$ cat src/rtl/uvma_rvfi_pkg.sv
// Shared RVFI agent types and widths.
// Holds the reorder-buffer error classification.
package uvma_rvfi_pkg;

  localparam int ORDER_WL = 64;

  typedef enum logic [1:0] {
    NONE,
    STALE,
    OVERFLOW,
    DUP
  } uvma_rvfi_rob_err_e;

endpackage

$ cat src/rtl/uvma_rvfi_rob_mem.sv
// Payload storage for the RVFI reorder buffer.
// One write port and one asynchronous read port.
module uvma_rvfi_rob_mem #(
  parameter int DEPTH     = 8,
  parameter int PAYLOAD_W = 256,
  parameter int IDX_W     = $clog2(DEPTH)
) (
  input  logic                 clk,
  input  logic                 we,
  input  logic [IDX_W-1:0]     waddr,
  input  logic [PAYLOAD_W-1:0] wdata,
  input  logic [IDX_W-1:0]     raddr,
  output logic [PAYLOAD_W-1:0] rdata
);

  logic [PAYLOAD_W-1:0] mem [DEPTH];

  always_ff @(posedge clk) begin
    if (we) mem[waddr] <= wdata;
  end

  assign rdata = mem[raddr];

endmodule

$ cat src/rtl/uvma_rvfi_reorder_buf.sv
// Re-sequences out-of-order retirement packets
// into ascending rvfi_order, one per cycle.
module uvma_rvfi_reorder_buf
  import uvma_rvfi_pkg::*;
#(
  parameter int                  DEPTH       = 8,
  parameter int                  PAYLOAD_W   = 256,
  parameter logic [ORDER_WL-1:0] START_ORDER = 1
) (
  input  logic                       clk,
  input  logic                       reset_n,
  input  logic                       in_valid,
  input  logic [ORDER_WL-1:0]        in_order,
  input  logic [PAYLOAD_W-1:0]       in_payload,
  input  logic                       flush,
  input  logic [ORDER_WL-1:0]        flush_order,
  output logic                       out_valid,
  output logic [ORDER_WL-1:0]        out_order,
  output logic [PAYLOAD_W-1:0]       out_payload,
  output logic [$clog2(DEPTH+1)-1:0] occupancy,
  output logic                       err_stale,
  output logic                       err_overflow,
  output logic                       err_dup,
  output logic                       err_sticky
);

  localparam int IDX_W = $clog2(DEPTH);
  localparam int CNT_W = $clog2(DEPTH+1);

  logic [DEPTH-1:0]     valid_q;
  logic [ORDER_WL-1:0]  order_q [DEPTH];
  logic [ORDER_WL-1:0]  exp_q;
  logic [ORDER_WL-1:0]  diff;
  logic [IDX_W-1:0]     widx;
  logic [IDX_W-1:0]     head;
  logic [PAYLOAD_W-1:0] rdata;
  uvma_rvfi_rob_err_e   err;
  logic                 acc;
  logic                 drain;
  logic                 bypass;
  logic                 wr;

  assign diff = in_order - exp_q;
  assign widx = in_order[IDX_W-1:0];
  assign head = exp_q[IDX_W-1:0];

  always_comb begin
    err = NONE;
    if (!in_valid || flush)            err = NONE;
    else if (diff[ORDER_WL-1])         err = STALE;
    else if (diff >= ORDER_WL'(DEPTH)) err = OVERFLOW;
    else if (valid_q[widx])            err = DUP;
  end

  // A head hit always wins; an in-order packet only bypasses an empty head.
  assign acc    = in_valid && !flush && (err == NONE);
  assign drain  = !flush && valid_q[head];
  assign bypass = acc && !valid_q[head] && (diff == '0);
  assign wr     = acc && !bypass;

  uvma_rvfi_rob_mem #(
    .DEPTH    (DEPTH),
    .PAYLOAD_W(PAYLOAD_W),
    .IDX_W    (IDX_W)
  ) u_mem (
    .clk  (clk),
    .we   (wr),
    .waddr(widx),
    .wdata(in_payload),
    .raddr(head),
    .rdata(rdata)
  );

  always_ff @(posedge clk or negedge reset_n) begin
    if (!reset_n) begin
      valid_q      <= '0;
      order_q      <= '{default: '0};
      exp_q        <= START_ORDER;
      out_valid    <= 1'b0;
      out_order    <= '0;
      out_payload  <= '0;
      occupancy    <= '0;
      err_stale    <= 1'b0;
      err_overflow <= 1'b0;
      err_dup      <= 1'b0;
      err_sticky   <= 1'b0;
    end else if (flush) begin
      valid_q      <= '0;
      exp_q        <= flush_order;
      out_valid    <= 1'b0;
      occupancy    <= '0;
      err_stale    <= 1'b0;
      err_overflow <= 1'b0;
      err_dup      <= 1'b0;
      err_sticky   <= 1'b0;
    end else begin
      err_stale    <= (err == STALE);
      err_overflow <= (err == OVERFLOW);
      err_dup      <= (err == DUP);
      err_sticky   <= err_sticky || (err != NONE);
      out_valid    <= drain || bypass;
      if (drain) begin
        valid_q[head] <= 1'b0;
        out_order     <= order_q[head];
        out_payload   <= rdata;
      end else if (bypass) begin
        out_order     <= in_order;
        out_payload   <= in_payload;
      end
      if (wr) begin
        valid_q[widx] <= 1'b1;
        order_q[widx] <= in_order;
      end
      if (drain || bypass) exp_q <= exp_q + 1'b1;
      occupancy <= occupancy + CNT_W'(wr) - CNT_W'(drain);
    end
  end

endmodule

$ cat config.mk
export PLATFORM = asap7
export DESIGN_NAME = uvma_rvfi_reorder_buf
export DESIGN_NICKNAME = d
export VERILOG_FILES = /design/src/rtl/uvma_rvfi_pkg.sv /design/src/rtl/uvma_rvfi_rob_mem.sv /design/src/rtl/uvma_rvfi_reorder_buf.sv
export SDC_FILE = /design/constraint.sdc
export NUM_CORES = 2
export LEC_CHECK = 0
export ABC_CLOCK_PERIOD_IN_PS = 1378
export BUFFER_PORTS_ARGS = -buffer_cell BUFx2_ASAP7_75t_R
export CAP_MARGIN = 25
export CORE_ASPECT_RATIO = 1.25
export CORE_MARGIN = 1.2
export CORE_UTILIZATION = 50
export CORNER = TC
export CTS_CLUSTER_DIAMETER = 25
export CTS_CLUSTER_SIZE = 8
export DETAILED_ROUTE_END_ITERATION = 6
export PLACE_DENSITY = 0.69
export SYNTH_ARGS = -nofsm -noshare
export SYNTH_HDL_FRONTEND = slang
export SYNTH_SLANG_ARGS = --single-unit
$ cat constraint.sdc
# times in ps, capacitances in fF
create_clock -name clk -period 1378 [get_ports clk]
set_input_delay 137.8 -clock clk [delete_from_list [all_inputs] [get_ports clk]]
set_output_delay 137.8 -clock clk [all_outputs]
set_load 5 [all_outputs]
==> impl_results.md <==
- Outcome: finished with violations
- Failing checks: max-slew violations
- Max cap viols: 0
- Area delta synth->final: 9.55%
- Hold Vio Cnt, Final: 0
- Maximum vdd drop: 2390 uV
- Largest net degree at the start of global routing: 157
- Post-synthesis compound-gate area fraction: 23.9%
- Pre-Repair DR Iteration Count: 6
- Clock power frac: 47.6%
- CTS Buf Count: 408
- Final slew viol count: 100
- Most used cell, CP: OR5x1
- Final setup TNS: 0 ps
- CP max stage delay: 131 ps
- Flop2flop setup slack: 314 ps
- Max Freq: 940 MHz
- Flop and latch count out of synthesis: 2961
- Clock root buffer: BUFx16f
- Max Root-Sink Buffers: 4
- # fillers: 22100
- Total Wirelength: 51.0 mm
- Slowest-stage cell, CP: DFFASRHQNx1
- Multi-input gate area: 0.00104 sq mm
- Die W: 61.6 um
- # diodes: 0
- Startpoint type of the worst setup path: flip-flop
- Slew HR: -15.9%
- Synth Instances: 17000
- Worst slew pin tran: 371 ps
- Post-synthesis sequential area ratio: 43.0%
- Syn avg cell area: 0.129 sq um
- Post-DP HPWL: 30.7 mm
- WHS: 33.7 ps
- Chip Height: 76.5 um
- RePlAce Congestion: 0.605
- Hold Crit Class: input port to flip-flop
- Top cell type's share of synthesized area: 27.2%
- Total gr overflow: 0
- Net Switching: 2.28 mW
- Vias in the first global route: 130000
- Vias: 150000
- CP Data Required Time: 1495 ps
- Clock skew: 16.0 ps
- Fraction of the cycle the final worst path needs: 77.2%
- Yosys warns: 1
- Share of layout cells above drive strength 1: 36.5%
- Net Sw Frac: 26.0%
- Vias per cell: 8.06
- Setup CP Type: flip-flop to flip-flop
- DR DRC count: 0
- Largest area contributor in the netlist: DFFHQNx1
- Std-Cell Rows: 273
- Global Route Usage Sum: 12.5%
- PortBufs: 716
- Xor/xnor share of the synthesized area: 0.819%
- Fin util: 55.1%
- Sequential power share: 31.5%
- Critical path peak fanout: 112
- Asr flop ratio synth: 30.8%
- Pleak: 2320 nW
- Iteration-0 DRC Markers: 3311
- Yosys cell types: 45
- Synth top cells by count: 3875 x NAND2x1, 2918 x OA21x2, 2048 x DFFHQNx1
- Fin crit period: 1064 ps
- Final ANT Viol Nets: 0
- Sink Count: 2961
- Layout Nets: 18100
- Cell Chain, Critical Path: OA21x2 -> OA211x2 -> AO21x1 -> AO211x2 -> XOR2x2 -> OR5x1 -> OR4x1 -> OR5x1 -> OR5x1 -> OR5x1 -> OR4x1 -> OR4x2 -> BUFx10 -> NAND2x1 -> OA21x2
- Main combinational cell family by area after synthesis: compound AO/OA/AOI/OAI gates
- Setup-failing EPs final: 0
- Initial Utilization: 50.3%
- Register area: 943 sq um
- Adder-Cell Fraction of Synth Area: 0.105%
- Simple-gate portion of the synthesized area: 22.7%
- H-tree levels: 5
- Internal power: 6.48 mW
- Skew-Pair Late Insertion Delay: 142 ps
- First-pass GRT wire length: 75.6 mm
- Worst-path clk slew: 11 ps
- Crit path capture type: flip-flop
- Combinational Power Share: 20.9%
- Synth area leaders: DFFHQNx1 27%, DFFASRHQNx1 16%, NAND2x1 15%, OA21x2 14%, OA211x2 7.3%
- Worst EP arrival: 1181 ps
- Design Power: 8.76 mW
- Core area: 0.00436 sq mm
- Power per cell area: 3650 mW/mm^2
- Post-synth top flop: DFFHQNx1
- Full die area: 0.00471 sq mm
- CTS tree: built
- Synthesized area: 0.00219 sq mm
- # IOs: 717
- Most common cell in the synthesized netlist: NAND2x1
- Unrepaired setup endpoints after global routing: false
- Mean routed wirelength per cell: 2.74 um
per-stage QoR:
step / area, sq um / worst slack, ps / instances
5_1_grt: 2400 / 280 / 18600
3_3_place_gp: 2200 / 309 / 18000
4_1_cts: 2400 / 348 / 18600
6_report: 2400 / 314 / 18600
2_1_floorplan: 2230 / 599 / 17900
3_5_place_dp: 2200 / 312 / 18000
sequential cells by signal, summed over array words and instances, names as in the netlist:
| register | count |
|---|---|
| u_mem.mem | 2048 |
| order_q | 512 |
| out_payload | 256 |
| exp_q | 64 |
| out_order | 64 |
| valid_q | 8 |
| occupancy | 4 |
| err_dup | 1 |
| err_overflow | 1 |
| err_stale | 1 |
| err_sticky | 1 |
| out_valid | 1 |
cell type report:
class	count	share of cell area [%]
Clock buffer	517	7.66
Clock inverter	23	0.380
Inverter	1691	3.09
Multi-Input combinational cell	10700	43.5
Sequential cell	2961	39.3
Tap cell	821	0.996
Tie cell	913	1.66
Timing Repair Buffer	980	3.50
kinds of logic (layout without fill, tap and decap cells):
kind of cell	Yosys count	count (layout)
adders and majority gates	17	17
and+or+nand+nor	5659	5659
AOI/OAI and AO/OA	4938	4938
xor gates and xnor gates	112	112
buffers and inverters	3282	3211
DFF	2961	2961
other	1	913
final timing paths:
path | startpoint | endpoint | depth (start not counted)
min in group asynchronous | reset_n | out_payload[189] | 2
min reg2reg | order_q[257] | order_q[257] | 1
min | flush_order[52] | exp_q[52] | 2
max | exp_q[0] | u_mem.mem[3][165] | 15
max in group asynchronous | reset_n | order_q[205] | 5
max reg2reg | exp_q[0] | u_mem.mem[3][165] | 15
per-layer routing:
metal,routed length (um),GRT usage (%)
M2,19200,29.4
M3,24400,25.0
M4,5490,3.56
M5,1940,3.02
M6,2,0
M7,0,0
repair_timing:
item	CTS	global route
setup endpoints to repair	0	0
setup buffers	0	0
endpoints found under the hold margin	211	0
gates resized for setup	0	0
hold buffers	57	0
critical path, delay by kind of cell, from the launching register on:
family,cells,cell delay (ps)
and+or+nand+nor,8,459
AOI/OAI and AO/OA,5,217
DFF,1,131
buffers and inverters,1,74
xor gates and xnor gates,1,32
layout by cell type (no fill, tap or decap), types with 61 or more instances in the layout:
master	synthesis	routed
NAND2x1	3875	3875
AND3x1	381	381
AO21x1	461	461
XOR2x2	82	82
OR3x1	702	702
TIEHIx1	1	913
OR2x2	383	383
BUFx24	0	387
BUFx6f	112	61
DFFASRHQNx1	913	913
INVx1	1690	1687
AND2x2	130	130
DFFHQNx1	2048	2048
BUFx3	252	112
OA211x2	1368	1368
BUFx2	1166	877
OA21x2	2918	2918
power groups by stage:
| stage | sequential (mW) | combinational [mW] | clock (mW) |
|---|---|---|---|
| finish | 2.76 | 1.83 | 4.17 |
| global placement | 2.81 | 1.82 | 0 |
| floorplan | 2.80 | 1.48 | 0 |
| detailed placement | 2.81 | 1.82 | 0 |
| global route | 2.76 | 1.91 | 4.30 |
| CTS | 2.76 | 1.83 | 4.20 |
No activity file was read; power rests on OpenSTA's default activity.
